`config.mk`:
```
export PLATFORM = ihp-sg13g2
export DESIGN_NAME = warning_collector_flat
export DESIGN_NICKNAME = d
export VERILOG_FILES = /design/src/rtl/warning_pkg.sv /design/src/rtl/warning_collector_if.sv /design/src/rtl/warn_sync.sv /design/src/rtl/warning_collector.sv /design/src/flat_wrapper.sv
export SDC_FILE = /design/constraint.sdc
export NUM_CORES = 1
export LEC_CHECK = 0
export BUFFER_PORTS_ARGS = -buffer_cell sg13g2_buf_4
export CAP_MARGIN = 25
export CORE_ASPECT_RATIO = 0.8
export CORE_UTILIZATION = 40
export CTS_CLUSTER_SIZE = 6
export DETAILED_ROUTE_END_ITERATION = 10
export PLACE_DENSITY = 0.61
export SYNTH_ARGS = -nofsm -noshare
export SYNTH_HDL_FRONTEND = slang
export SYNTH_SLANG_ARGS = --single-unit
```
`constraint.sdc`:
```
create_clock -name clk -period 1.9 [get_ports clk]
set_input_delay 0.095 -clock clk [delete_from_list [all_inputs] [get_ports clk]]
set_output_delay 0.095 -clock clk [all_outputs]
set_load 0.02 [all_outputs]
```
`src/rtl/warning_pkg.sv`:
```
// Shared types for the warning collector: FSM state encoding and the
// adjustment direction constants carried on adj_dir.
package warning_pkg;

    typedef enum logic [1:0] {
        IDLE   = 2'd0,
        COUNT  = 2'd1,
        DECIDE = 2'd2,
        REQ    = 2'd3
    } state_t;

    localparam logic DIR_UP   = 1'b1;
    localparam logic DIR_DOWN = 1'b0;

endpackage

```
`src/rtl/warning_collector_if.sv`:
```
// Bus between the warning collector and its environment.
//   en, warning_in, sticky_clr, adj_ack   : driven by the master (environment)
//   adj_req, adj_dir, err_count, sticky_flags : driven by the slave (collector)
interface warning_collector_if #(
    parameter int unsigned N_MON = 8,
    parameter int unsigned CNT_W = 16
);
    logic             en;
    logic [N_MON-1:0] warning_in;
    logic             sticky_clr;
    logic             adj_ack;
    logic             adj_req;
    logic             adj_dir;
    logic [CNT_W-1:0] err_count;
    logic [N_MON-1:0] sticky_flags;

    modport master (
        output en, warning_in, sticky_clr, adj_ack,
        input  adj_req, adj_dir, err_count, sticky_flags
    );

    modport slave (
        input  en, warning_in, sticky_clr, adj_ack,
        output adj_req, adj_dir, err_count, sticky_flags
    );
endinterface

```
`src/rtl/warn_sync.sv`:
```
// N-bit two-flop synchronizer for asynchronous level inputs.
//   clk, rst_n : clock, async active-low reset
//   d_i        : asynchronous inputs
//   q_o        : synchronized outputs (2-cycle latency)
module warn_sync #(
    parameter int unsigned W = 1
) (
    input  logic         clk,
    input  logic         rst_n,
    input  logic [W-1:0] d_i,
    output logic [W-1:0] q_o
);

    logic [W-1:0] meta_q;
    logic [W-1:0] sync_q;

    always_ff @(posedge clk or negedge rst_n) begin
        if (!rst_n) begin
            meta_q <= '0;
            sync_q <= '0;
        end else begin
            meta_q <= d_i;
            sync_q <= meta_q;
        end
    end

    assign q_o = sync_q;

endmodule

```
`src/rtl/warning_collector.sv`:
```
// Collects timing-monitor warnings, counts warning cycles per evaluation
// window and requests DVFS raise/lower adjustments over a req/ack handshake.
// Also keeps per-monitor sticky flags for debug.
//   clk, rst_n : system clock, async active-low reset
//   bus        : slave side of warning_collector_if (en, warning_in,
//                sticky_clr, adj_ack in; adj_req, adj_dir, err_count,
//                sticky_flags out, all registered)
module warning_collector
    import warning_pkg::*;
#(
    parameter int unsigned N_MON      = 8,
    parameter int unsigned WIN_CYCLES = 1024,
    parameter int unsigned CNT_W      = 16,
    parameter int unsigned HI_TH      = 16,
    parameter int unsigned LO_TH      = 0
) (
    input  logic              clk,
    input  logic              rst_n,
    warning_collector_if.slave bus
);

    localparam int unsigned      WIN_W    = (WIN_CYCLES > 1) ? $clog2(WIN_CYCLES) : 1;
    localparam logic [WIN_W-1:0] WIN_LAST = WIN_W'(WIN_CYCLES - 1);

    state_t             state_q, state_d;
    logic [WIN_W-1:0]   win_q, win_d;
    logic [CNT_W-1:0]   cnt_q, cnt_d;
    logic [CNT_W-1:0]   err_count_q, err_count_d;
    logic               adj_req_q, adj_req_d;
    logic               adj_dir_q, adj_dir_d;
    logic [N_MON-1:0]   sticky_q, sticky_d;
    logic [N_MON-1:0]   w_sync;
    logic               any_w;
    logic               win_last;
    logic               hit_hi;
    logic               hit_lo;

    warn_sync #(.W(N_MON)) u_sync (
        .clk   (clk),
        .rst_n (rst_n),
        .d_i   (bus.warning_in),
        .q_o   (w_sync)
    );

    // Simultaneous monitors collapse into a single error cycle
    assign any_w    = |w_sync;
    assign win_last = (win_q == WIN_LAST);
    // Thresholds compared at 32 bits so they stay correct when they exceed
    // the counter range
    assign hit_hi   = (32'(cnt_q) >= HI_TH);
    assign hit_lo   = (32'(cnt_q) <= LO_TH);

    // State register
    always_ff @(posedge clk or negedge rst_n) begin
        if (!rst_n) begin
            state_q <= IDLE;
        end else begin
            state_q <= state_d;
        end
    end

    // Next-state logic
    always_comb begin
        state_d = state_q;
        case (state_q)
            IDLE: begin
                if (bus.en) state_d = COUNT;
            end
            COUNT: begin
                if (!bus.en)       state_d = IDLE;
                else if (win_last) state_d = DECIDE;
            end
            DECIDE: begin
                if (!bus.en)               state_d = IDLE;
                else if (hit_hi || hit_lo) state_d = REQ;
                else                       state_d = COUNT;
            end
            REQ: begin
                // Request holds regardless of en until acknowledged
                if (bus.adj_ack) state_d = bus.en ? COUNT : IDLE;
            end
            default: state_d = IDLE;
        endcase
    end

    // Output / datapath next values
    always_comb begin
        win_d       = '0;
        cnt_d       = '0;
        err_count_d = err_count_q;
        adj_dir_d   = adj_dir_q;
        adj_req_d   = (state_d == REQ);
        // A set coinciding with a clear wins
        sticky_d    = (sticky_q & ~{N_MON{bus.sticky_clr}}) | w_sync;

        case (state_q)
            COUNT: begin
                if (bus.en) begin
                    win_d = win_last ? '0 : win_q + WIN_W'(1);
                    if (any_w && (cnt_q != {CNT_W{1'b1}})) cnt_d = cnt_q + CNT_W'(1);
                    else                                   cnt_d = cnt_q;
                end
            end
            DECIDE: begin
                if (bus.en) begin
                    err_count_d = cnt_q;
                    if (hit_hi)      adj_dir_d = DIR_UP;
                    else if (hit_lo) adj_dir_d = DIR_DOWN;
                end
            end
            default: ;
        endcase
    end

    // Datapath and output registers
    always_ff @(posedge clk or negedge rst_n) begin
        if (!rst_n) begin
            win_q       <= '0;
            cnt_q       <= '0;
            err_count_q <= '0;
            adj_req_q   <= 1'b0;
            adj_dir_q   <= 1'b0;
            sticky_q    <= '0;
        end else begin
            win_q       <= win_d;
            cnt_q       <= cnt_d;
            err_count_q <= err_count_d;
            adj_req_q   <= adj_req_d;
            adj_dir_q   <= adj_dir_d;
            sticky_q    <= sticky_d;
        end
    end

    assign bus.adj_req      = adj_req_q;
    assign bus.adj_dir      = adj_dir_q;
    assign bus.err_count    = err_count_q;
    assign bus.sticky_flags = sticky_q;

endmodule

```
`src/flat_wrapper.sv`:
```
// flat-port wrapper written by rule: the top's interface ports become plain ports
module warning_collector_flat import warning_pkg::*;
#(
    parameter int unsigned N_MON      = 8,
    parameter int unsigned WIN_CYCLES = 1024,
    parameter int unsigned CNT_W      = 16,
    parameter int unsigned HI_TH      = 16,
    parameter int unsigned LO_TH      = 0
)
  (clk, rst_n, bus_en, bus_warning_in, bus_sticky_clr, bus_adj_ack, bus_adj_req, bus_adj_dir, bus_err_count, bus_sticky_flags);
  warning_collector_if #(.N_MON(N_MON), .CNT_W(CNT_W)) bus_i ();
  input  logic clk;
  input  logic rst_n;
  input wire logic [$bits(bus_i.en)-1:0] bus_en;
  input wire logic [$bits(bus_i.warning_in)-1:0] bus_warning_in;
  input wire logic [$bits(bus_i.sticky_clr)-1:0] bus_sticky_clr;
  input wire logic [$bits(bus_i.adj_ack)-1:0] bus_adj_ack;
  output wire logic [$bits(bus_i.adj_req)-1:0] bus_adj_req;
  output wire logic [$bits(bus_i.adj_dir)-1:0] bus_adj_dir;
  output wire logic [$bits(bus_i.err_count)-1:0] bus_err_count;
  output wire logic [$bits(bus_i.sticky_flags)-1:0] bus_sticky_flags;
  assign bus_i.en = bus_en;
  assign bus_i.warning_in = bus_warning_in;
  assign bus_i.sticky_clr = bus_sticky_clr;
  assign bus_i.adj_ack = bus_adj_ack;
  assign bus_adj_req = bus_i.adj_req;
  assign bus_adj_dir = bus_i.adj_dir;
  assign bus_err_count = bus_i.err_count;
  assign bus_sticky_flags = bus_i.sticky_flags;
  warning_collector #(.N_MON(N_MON), .WIN_CYCLES(WIN_CYCLES), .CNT_W(CNT_W), .HI_TH(HI_TH), .LO_TH(LO_TH)) u_core (.clk(clk), .rst_n(rst_n), .bus(bus_i));
endmodule
```
==> Word-level counts from Yosys, hierarchy flattened <==
Index checks and enable logic that the tools add are counted.
{ "totals": {"regBits": 70, "latchBits": 0, "mem_bits_rw": 0, "rom_bits": 0, "in_bits": 13, "out_inout_bits": 26, "elab_cells": 46, "n_memories": 0} }
{ "op_classes": {"add_sub_neg": 2, "multipliers": 0, "n_div": 0, "order_cmp": 2, "n_eq_ne": 7, "n_shift": 0, "n_mux": 16, "bitwise_logic": 3, "n_reduce_logical": 7} }
{ "ops": {"columns": ["cell", "count"], "rows": [
  ["$mux W16", 3],
  ["$mux W10", 3],
  ["$add A16 B1 Y16 const B", 1],
  ["$ge A16 B5 Y1 const B", 1],
  ["$le A16 B1 Y1 const B", 1],
  ["$ne A16 B16 Y1 const B", 1],
  ["$mux W2", 6],
  ["$add A10 B1 Y10 const B", 1],
  ["$eq A10 B10 Y1 const B", 1],
  ["$and A8 B8 Y8", 1],
  ["$not A8 Y8", 1],
  ["$or A8 B8 Y8", 1],
  ["$pmux W2 S4", 1],
  ["$reduce_or A8 Y1", 1],
  ["$eq A2 B2 Y1 const B", 3],
  ["$mux W1", 3],
  ["$ne A3 B2 Y1 const B", 1],
  ["$reduce_and A3 Y1", 1],
  ["$eq A2 B1 Y1 const B", 1],
  ["$logic_not A2 Y1", 1],
  ["$reduce_and A2 Y1", 1],
  ["$reduce_bool A2 Y1", 1],
  ["$logic_and A1 B1 Y1", 1],
  ["$logic_or A1 B1 Y1", 1]
]} }

==> Logic depth before layout (Yosys ltp) <==
Gate-level depths: netlist of run 1.
{ "logic_depth": {"word_depth": 6, "mapped_depth": 6, "ltp_nobuf": 5} }

==> By module <==
From an unflattened synthesis of run 1, not the netlist that was laid out.
{ "hier_totals": {"cells_unflattened": 224, "hier_area_um2": 5140.2} }
{ "modules_own_cells": {"columns": ["module", "n_inst", "cells_per_inst", "area_each_um2", "seq_area_each_um2"], "rows": [
  ["warning_collector", 1, 208, 4356.3, 2645.4],
  ["warn_sync", 1, 16, 783.8, 783.8]
]} }

==> Worst setup path before layout of run 1 <==
No wires, ideal clock.
{ "synth_path": {"kind": "flip-flop to flip-flop", "start": "register u_core.cnt_q[6]", "end": "register u_core.cnt_q[2]", "setup_time_ns": 0.126, "arrival_ns": 0.953, "setup_slack_ns": 0.821, "path_stages_with_launch": 6, "period_less_slack_ns": 1.079, "path_cell_list": "dfrbpq_1 > and4_2 > nand4_1 > o21ai_1 > or3_1 > a21oi_1"} }
{ "synth_between": {"elab_chain_len": 3} }
{ "synth_rtl": {"columns": ["element", "line_no", "source"], "rows": [
  ["start, declared", "warning_collector.sv:27", "logic [CNT_W-1:0] cnt_q, cnt_d;"],
  ["start signal, assigned", "warning_collector.sv:126", "cnt_q <= cnt_d;"],
  ["$ne A16 B16 Y1", "warning_collector.sv:100", "if (any_w && (cnt_q != {CNT_W{1'b1}})) cnt_d = cnt_q + CNT_W'(1);"],
  ["$logic_and A1 B1 Y1", "warning_collector.sv:100", null],
  ["$ne A3 B2 Y1 (no line)", null, null]
]} }
No other way between the ends.
A chain may end at the register's enable or synchronous reset.

==> Worst setup path in the final report of run 1 <==
{ "layout_path": {"start": "register u_core.u_sync.sync_q[2], in the netlist u_core.u_sync.q_o[2]", "end": "register u_core.cnt_q[13]"} }
{ "layout_between": {"elab_chain_len": 3} }
{ "layout_rtl": {"columns": ["element", "line_no", "source"], "rows": [
  ["start, declared", "warn_sync.sv:15", "logic [W-1:0] sync_q;"],
  ["start signal, assigned", "warn_sync.sv:23", "sync_q <= meta_q;"],
  ["$reduce_or A8 Y1", "warning_collector.sv:46", "assign any_w = |w_sync;"],
  ["$logic_and A1 B1 Y1", "warning_collector.sv:100", null],
  ["$ne A3 B2 Y1 (no line)", null, null]
]} }
No other way between the ends.

==> results of run 1 <==
==> state kept, by name, summed over array words and instances, names as in the netlist <==
register and cells:
u_core.bus.sticky_flags 8, u_core.u_sync.q_o 8, u_core.bus.err_count 16, u_core.win_q 10, u_core.u_sync.meta_q 8, u_core.bus.adj_req 1
u_core.cnt_q 16, u_core.bus.adj_dir 1, u_core.state_q 2
==> worst reg2reg max path, stage delays in order (launching register included) <==
cell      delay (ns)
dfrbpq_1        0.18
nor4_1          0.31
nand2_2         0.23
and4_1          0.21
nand3_1         0.07
mux2_1          0.16
==> report_power, final <==
| part | total [mW] | switching, mW | internal (mW) |
|---|---|---|---|
| Sequential | 2.01 | 0.0112 | 2.00 |
| Combinational | 0.0923 | 0.0455 | 0.0468 |
| Clock | 1.04 | 0.396 | 0.649 |
==> routing by layer <==
| metal | global-route usage (%) | vias up | part of all wire [%] |
|---|---|---|---|
| Metal4 | 0 | 2 | 0.82 |
| Metal1 | - | 1001 | - |
| Metal3 | 8.299 | 13 | 45 |
| Metal5 | 0 | - | 0.19 |
| Metal2 | 13.23 | 838 | 54 |
==> cell usage in the layout (no fill, tap or decap), types with 7 or more instances in the layout <==
| cell | synthesis | final |
|---|---|---|
| buf_8 | 0 | 16 |
| dlygate4sd3_1 | 0 | 10 |
| o21ai_1 | 8 | 8 |
| buf_1 | 3 | 16 |
| nand2_1 | 12 | 12 |
| nand4_1 | 7 | 7 |
| mux2_1 | 17 | 17 |
| a21o_1 | 8 | 8 |
| inv_1 | 4 | 14 |
| nand3_1 | 10 | 10 |
| nor2_1 | 23 | 23 |
| xor2_1 | 10 | 10 |
| dfrbpq_1 | 70 | 70 |
| and2_1 | 9 | 9 |
| buf_4 | 0 | 39 |
==> cell type report <==
class / count / area share, %
Sequential cell: 70 / 54.03
Multi-Input combinational cell: 143 / 25.21
Timing Repair Buffer: 66 / 13.38
Clock buffer: 17 / 6.175
Clock inverter: 10 / 0.8576
Inverter: 4 / 0.3431
==> logic make-up after synthesis <==
logic type	synth area share (%)
buf+inv	1.212
xor+xnor	4.562
simple gates	15.72
mux	6.451
compound gates	4.703
flops	67.36
==> metrics by stage <==
step	instances	instance area, um2
after global routing	310	6347
final	310	6347
after CTS	310	6347
after global placement	273	5737
after floorplan	222	5091
after detailed placement	273	5737
==> final timing paths <==
check	start	endpoint	depth (start not counted)
setup / recovery	u_core.u_sync.q_o[2]	u_core.cnt_q[13]	5
hold / removal	bus_adj_ack	u_core.bus.adj_req	3
setup reg to reg	u_core.u_sync.q_o[2]	u_core.cnt_q[13]	5
hold reg to reg	u_core.u_sync.meta_q[6]	u_core.u_sync.q_o[6]	0
max in group asynchronous	rst_n	u_core.win_q[2]	5
min in group asynchronous	rst_n	u_core.bus.err_count[7]	2
==> flow_summary.json, run 1 <==
{
  "status": "complete, but fails checks",
  "violations": "fanout limit",
  "gr-total-overflow": 0,
  "fin_util_pct": 51.35,
  "first_iter_violations": 65,
  "finClkSkew_ns": 0.005198,
  "die_area_um2": 21900,
  "powerDensity_nw_per_um2": 496.6,
  "synth_cell_type_count": 27,
  "slew_headroom_pct": 85.36,
  "grt_pass1_vias": 1980,
  "finalSetupViolations": 0,
  "cp_slowest_cell": "nor4_1",
  "design_power_total_mw": 3.152,
  "areaGrowthSynthToFinish_pct": 24.66,
  "n_antenna_cell": 0,
  "grt_pass1_wl_um": 12540,
  "synth_nets": 235,
  "arrival_ns": 1.48,
  "clock_latency_ns": 0.33,
  "end_kind": "flop",
  "cts_resized": 0,
  "nWellTaps": 0,
  "rsz0062_at_grt": "no",
  "final_nets": 315,
  "critPathBufInv": 0,
  "wl_metal3_um": 3554,
  "finalWirelength_um": 7840,
  "grt_max_degree": 17,
  "r2r_slack_ns": 0.62,
  "synth.top_cells.by_count": "dfrbpq_1, nor2_1, mux2_1",
  "synth_ff_type": "dfrbpq_1",
  "wl_metal2_um": 4206,
  "htree_levels": 4,
  "wl_per_cell_um": 25.29,
  "tightest_slew_ns": 0.3672,
  "antenna_left": 0,
  "clk_pin_slew_ns": 0.03,
  "num_vias": 1854,
  "worstPathMaxFanout": 8,
  "hold_buffers": 10,
  "n_fill_cell": 666,
  "tns_ns": 0,
  "clockBufferDepth": 2,
  "track_usage_pct": 5.216,
  "core_area_um2": 12360,
  "drc_errors": 0,
  "p_leak_nw": 419.9,
  "synth_most_common_cell": "dfrbpq_1",
  "critPathMaxStageDelay_ns": 0.31,
  "synth-seq-area-share_pct": 67.36,
  "drv_cap": 0,
  "cp_cell_sequence": "nor4_1 > nand2_2 > and4_1 > nand3_1 > mux2_1",
  "die_w_um": 161.1,
  "finalMaxSlewViolations": 0,
  "vdd_ir_drop_max_v": 0.01041,
  "initial_core_util_pct": 41.19,
  "crit_type": "flop to flop",
  "post-route-period-util_pct": 67.11,
  "rows": 26,
  "cts_sinks": 70,
  "whs_ns": 0.01725,
  "drv_fanout": 1,
  "netlist_area_um2": 5091,
  "yosysWarnings": 1,
  "root_buffer": "buf_4",
  "yosys.area.top_type": "dfrbpq_1",
  "layout-drive-gt1-share_pct": 19.35,
  "via_per_inst": 5.981,
  "setup_ws_ns": 0.6248,
  "wl_metal4_um": 64,
  "ys_ff_latch": 70,
  "pre_cts_ws_ns": 0.6301,
  "place.gp.congestion": 0.4583,
  "avgSynthCellArea_um2": 22.93,
  "first_pass_iters": 4,
  "synth_top_cell_area_share_pct": 67.36,
  "min_period_ns": 1.275,
  "synth_cells": 222,
  "hpwl_um": 5754,
  "antenna_found_initial": 0,
  "multi_input_area_um2": 1600,
  "port_buffers": 38,
  "start_kind": "flop",
  "fmax_ghz": 0.7842,
  "hold_path.class": "primary input to flop",
  "cp.required_ns": 2.11,
  "numCtsBuffers": 17,
  "cts_tree": "built",
  "cp_top_family": "simple AND/OR/NAND/NOR gates",
  "hold_viol_final": 0,
  "register_area_um2": 3429,
  "ys_top_cells_by_area": "dfrbpq_1, mux2_1, nor2_1",
  "fp.dieH_um": 135.9,
  "postCtsSetupBuffers": 0,
  "pin_count": 39
}
Note: power is estimated with default switching activity, not from simulation.
==> run 2, diff against run 1 <==
- ABC_AREA: not set -> 1
- PLACE_DENSITY: 0.61 -> 0.63
- clock period: 1.9 -> 1.1 ns (I/O delays scaled with it)
==> flow_summary.json, run 2 <==
{
  "tns_ns": -4.817,
  "start_kind": "flop",
  "ys_ff_latch": 70,
  "layout_common_cells": "buf_1, dfrbpq_1, buf_4",
  "wl_per_cell_um": 20.23,
  "rows": 26,
  "layout_commonest_cell": "buf_1",
  "finalWirelength_um": 9001,
  "r2r_slack_ns": -0.34,
  "via_per_inst": 5.234,
  "place.gp.congestion": 0.4636,
  "powerDensity_nw_per_um2": 800.3,
  "worstPathMaxFanout": 4,
  "synth_cell_type_count": 20,
  "antenna_left": 0,
  "yosys.area.top_type": "dfrbpq_1",
  "die_area_um2": 22330,
  "track_usage_pct": 5.812,
  "synth_nets": 299,
  "end_kind": "flop",
  "drv_fanout": 1,
  "grt_max_degree": 17,
  "synth-seq-area-share_pct": 65.67,
  "place_area_um2": 6291,
  "clockBufferDepth": 2,
  "synth_most_common_cell": "dfrbpq_1",
  "final_nets": 445,
  "finClkSkew_ns": 0.01031,
  "synth_top_cell_area_share_pct": 65.67,
  "comb_power_share_pct": 5.3,
  "vdd_ir_drop_max_v": 0.01098,
  "whs_path_depth": 3,
  "finalMaxSlewViolations": 0,
  "grt_pass1_wl_um": 14890,
  "p_switching_mw": 0.9118,
  "hold_viol_final": 0,
  "setup_ws_ns": -0.3362,
  "clk_pin_slew_ns": 0.03,
  "synth_cells": 286,
  "numCtsBuffers": 17,
  "cp.required_ns": 1.31,
  "min_period_ns": 1.436,
  "num_vias": 2329,
  "cts_sinks": 70,
  "avgSynthCellArea_um2": 18.26,
  "synth.top_cells.by_count": "dfrbpq_1, nand2_1, nor2_1",
  "drc_errors": 0,
  "finalSetupViolations": 18,
  "first_iter_violations": 134,
  "post-route-period-util_pct": 130.6,
  "crit_type": "flop to flop",
  "clkPwrFrac_pct": 33.0,
  "areaGrowthSynthToFinish_pct": 37.91,
  "first_pass_iters": 4,
  "htree_levels": 4,
  "antenna_found_initial": 0,
  "core_area_um2": 12500,
  "hpwl_um": 6573,
  "gr-total-overflow": 0,
  "power.internal_mw": 4.851,
  "n_antenna_cell": 0,
  "switching_share_pct": 15.82,
  "violations": "fanout limit, setup timing",
  "root_buffer": "buf_4",
  "drv_cap": 0,
  "postLayoutCellArea_um2": 7201,
  "grt_pass1_vias": 2487,
  "status": "complete, but fails checks",
  "ys_top_cells_by_area": "dfrbpq_1, nand2_1, nor2_1",
  "yosysWarnings": 1,
  "reg2regPathDepth": 12,
  "port_buffers": 38,
  "fp.dieH_um": 137.2,
  "clock_latency_ns": 0.33,
  "cts_tree": "built",
  "power_frac_seq_pct": 61.7,
  "nWellTaps": 0,
  "p_leak_nw": 382.1,
  "rsz0062_at_grt": "yes",
  "tightest_slew_ns": 0.2402,
  "arrival_ns": 1.65,
  "initial_core_util_pct": 41.77,
  "layout-drive-gt1-share_pct": 26.97,
  "n_fill_cell": 661,
  "fmax_ghz": 0.6963,
  "netlist_area_um2": 5222,
  "slew_headroom_pct": 90.42,
  "synth_ff_type": "dfrbpq_1",
  "pin_count": 39,
  "hold_path.class": "primary input to flop",
  "die_w_um": 162.7
}
## run 2: what timing repair did
action	in CTS	in global routing
setup buffers	18	4
pin swaps	1	1
hold endpoints to repair	9	0
endpoints found under the setup margin	19	22
hold buffers	10	0
gates resized for setup	9	19
## run 2: cell families (layout without fill, tap and decap cells)
| kind of cell | after synthesis | count (layout) | share of synthesized area, % |
|---|---|---|---|
| mux | 3 | 3 | 1.042 |
| compound gates | 28 | 28 | 5.628 |
| flops | 70 | 70 | 65.67 |
| simple gates | 142 | 142 | 22.55 |
| buf+inv | 43 | 202 | 5.108 |
## run 2: final timing paths
path | from | endpoint
worst max-delay path | u_core.cnt_q[0] | u_core.cnt_q[13]
worst min-delay path | bus_sticky_clr | u_core.bus.sticky_flags[2]
worst max register to register | u_core.cnt_q[0] | u_core.cnt_q[13]
worst min register to register | u_core.u_sync.meta_q[2] | u_core.u_sync.q_o[2]
max in group asynchronous | rst_n | u_core.bus.err_count[3]
min in group asynchronous | rst_n | u_core.bus.sticky_flags[7]
## run 2: layout make-up
class	instances	area (um2)	area share (%)
clock buffers	22	428.2	5.946
clock inverters	10	54.43	0.7559
inverters	36	221.4	3.074
multi-input cells	173	1640	22.78
flip-flops and latches	70	3438	47.75
repair buffers	134	1419	19.70
## run 2: per-stage QoR
stage / instances / total power [mW] / hold slack (ns) / util, % / setup slack [ns]
2_1_floorplan: 286 / 3.684 / 0.08723 / - / -0.4164
3_3_place_gp: 384 / 3.871 / 0.1468 / 50.32 / -0.2650
3_5_place_dp: 384 / 3.874 / 0.1469 / 50.32 / -0.2985
4_1_cts: 444 / 5.806 / 0.03510 / 56.78 / -0.3148
5_1_grt: 445 / 5.969 / 0.02759 / 57.61 / -0.5416
6_report: 445 / 5.763 / 0.03932 / 57.61 / -0.3362
## run 2: power by group through the flow
stage,Clock [mW],Combinational (mW),Sequential (mW)
final,1.90,0.306,3.56
after global placement,0,0.283,3.59
after detailed placement,0,0.284,3.59
after CTS,1.94,0.308,3.56
after floorplan,0,0.0568,3.63
after global routing,2.07,0.335,3.57
## run 2: critical path, stage by stage, from the launching register on
cell      delay (ns)
dfrbpq_2        0.19
nand2_2         0.06
nor3_2          0.08
nand4_1         0.15
nor3_2          0.11
nand4_1         0.15
nor3_2          0.11
nand3_1         0.12
nand2_2         0.09
buf_8           0.09
nand2_2         0.08
nand2_1         0.05
nand2_1         0.05
## run 2: per-layer routing
layer	share of wire [%]	routed length [um]	track usage [%]
Metal5	0.31	28	0
Metal3	42	3780	9.383
Metal2	57	5086	14.34
Metal4	1.2	105	0
==> run 3, diff against run 2 <==
==> constraint.sdc (replaced) <==
create_clock -name clk -period 1.1 [get_ports clk]
set_input_delay 0.11 -clock clk [delete_from_list [all_inputs] [get_ports clk]]
set_output_delay 0.11 -clock clk [all_outputs]
set_load 0.02 [all_outputs]
==> flow_summary.json, run 3 (same netlist as run 2, synthesis figures left out) <==
{
  "status": "complete, but fails checks",
  "violations": "fanout limit, setup timing",
  "first_pass_iters": 5,
  "post-route-period-util_pct": 130.4,
  "slew_headroom_pct": 90.43,
  "htree_levels": 4,
  "final_nets": 431,
  "gr-total-overflow": 0,
  "track_usage_pct": 5.927,
  "powerDensity_nw_per_um2": 809.1,
  "tightest_slew_ns": 0.2399,
  "cp.required_ns": 1.31,
  "setup_ws_ns": -0.3340,
  "die_area_um2": 22330,
  "die_w_um": 162.7,
  "grt_max_degree": 17,
  "p_leak_nw": 388.6,
  "n_antenna_cell": 0,
  "layout_commonest_cell": "dfrbpq_1",
  "design_power_total_mw": 5.678,
  "finClkSkew_ns": 0.003935,
  "clk_pin_slew_ns": 0.03,
  "grt_pass1_wl_um": 14800,
  "r2r-start": "u_core.cnt_q[0]",
  "end_kind": "flop",
  "tns_ns": -5.021,
  "hold_path.class": "primary input to flop",
  "dp.cells": 382,
  "pre_cts_ws_ns": -0.3375,
  "crit_type": "flop to flop",
  "fp.dieH_um": 137.2,
  "cts_tree": "built",
  "via_per_inst": 5.336,
  "grt_pass1_vias": 2410,
  "hold_viol_final": 0,
  "rows": 26,
  "drv_fanout": 1,
  "crit_end": "u_core.cnt_q[7]",
  "wl_per_cell_um": 20.95,
  "layout-drive-gt1-share_pct": 25.59,
  "reg2regPathDepth": 12,
  "r2r_slack_ns": -0.33,
  "worstPathMaxFanout": 5,
  "num_vias": 2273,
  "start_kind": "flop",
  "antenna_left": 0,
  "min_period_ns": 1.434,
  "drc_errors": 0,
  "areaGrowthSynthToFinish_pct": 34.40,
  "core_area_um2": 12500,
  "pin_count": 39,
  "arrival_ns": 1.65,
  "crit_start": "u_core.cnt_q[0]",
  "antenna_found_initial": 0,
  "worstReg2RegEnd": "u_core.cnt_q[7]",
  "fmax_ghz": 0.6973,
  "numCtsBuffers": 17,
  "multi_input_area_um2": 1591,
  "n_fill_cell": 675,
  "finalMaxSlewViolations": 0,
  "finalWirelength_um": 8924,
  "drv_cap": 0,
  "layout_common_cells": "dfrbpq_1, buf_1, buf_4",
  "hpwl_um": 6709,
  "clock_latency_ns": 0.33,
  "root_buffer": "buf_4",
  "final_cells": 426,
  "port_buffers": 38,
  "register_area_um2": 3436,
  "first_iter_violations": 144,
  "finalSetupViolations": 18,
  "cts_sinks": 70,
  "rsz0062_at_grt": "yes",
  "initial_core_util_pct": 41.77,
  "place.gp.congestion": 0.4644,
  "vdd_ir_drop_max_v": 0.01022,
  "clockBufferDepth": 2,
  "nWellTaps": 0
}
[run 3: changes by cell type in the layout (fill, tap and decap cells not counted), moves of 2 or more]
cell	delta
nor3_1	+4
nand2_2	-4
nor3_2	-4
buf_1	-19
buf_2	-2
buf_4	+2
nand2_1	+4
[run 3: through the flow]
| step | utilization (%) | hold WS [ns] | area, um2 |
|---|---|---|---|
| finish | 56.14 | 0.03151 | 7018 |
| global route | 56.14 | 0.001789 | 7018 |
| CTS | 55.83 | 0.01982 | 6980 |
| detailed placement | 50.32 | 0.1845 | 6291 |
| global placement | 50.32 | 0.1843 | 6291 |
| floorplan | - | 0.1422 | 5280 |
[run 3: where the power goes]
| part | internal [mW] | switching (mW) | total [mW] |
|---|---|---|---|
| Combinational | 0.156 | 0.150 | 0.306 |
| Sequential | 3.52 | 0.0355 | 3.56 |
| Clock | 1.12 | 0.692 | 1.81 |
[run 3: cell type report]
| class | count | area share (%) |
|---|---|---|
| Clock inverter | 10 | 0.7756 |
| Clock buffer | 17 | 5.584 |
| Sequential cell | 70 | 48.97 |
| Timing Repair Buffer | 120 | 18.92 |
| Inverter | 36 | 3.077 |
| Multi-Input combinational cell | 173 | 22.67 |
[run 3: what timing repair did]
item	4_1_cts	5_1_grt
resized for setup	4	9
pin swaps	0	4
hold buffers	10	0
endpoints found under the hold margin	11	0
setup buffers	7	2
endpoints found under the setup margin	18	20
[run 3: worst max-delay path, stage by stage, from the launching register on]
cell	delay, ns
dfrbpq_2	0.19
nand2_2	0.06
nor3_2	0.08
nand4_1	0.15
nor3_2	0.11
nand4_1	0.15
nor3_2	0.11
nand3_1	0.12
buf_1	0.11
buf_8	0.08
nand2_1	0.04
nand2_1	0.05
a21oi_1	0.06
[run 3: worst min path at each step]
stage / start / end / slack [ns] / cells past startpoint
after floorplan: bus_warning_in[0] / u_core.u_sync.meta_q[0] / 0.14 / 0
final: bus_adj_ack / u_core.state_q[0] / 0.03 / 4
after global routing: bus_adj_ack / u_core.state_q[0] / 0.002 / 4
after global placement: u_core.u_sync.meta_q[0] / u_core.u_sync.q_o[0] / 0.18 / 0
after detailed placement: u_core.u_sync.meta_q[0] / u_core.u_sync.q_o[0] / 0.18 / 0
after CTS: bus_adj_ack / u_core.state_q[0] / 0.02 / 4
[run 3: metal layers]
metal / up-vias / track usage, % / wire length, um / share of wire [%]
Metal4: 0 / 0 / 157 / 1.8
Metal2: 977 / 14.58 / 4890 / 55
Metal1: 1268 / - / - / -
Metal5: - / 0 / 0 / 0
Metal3: 28 / 9.603 / 3876 / 43
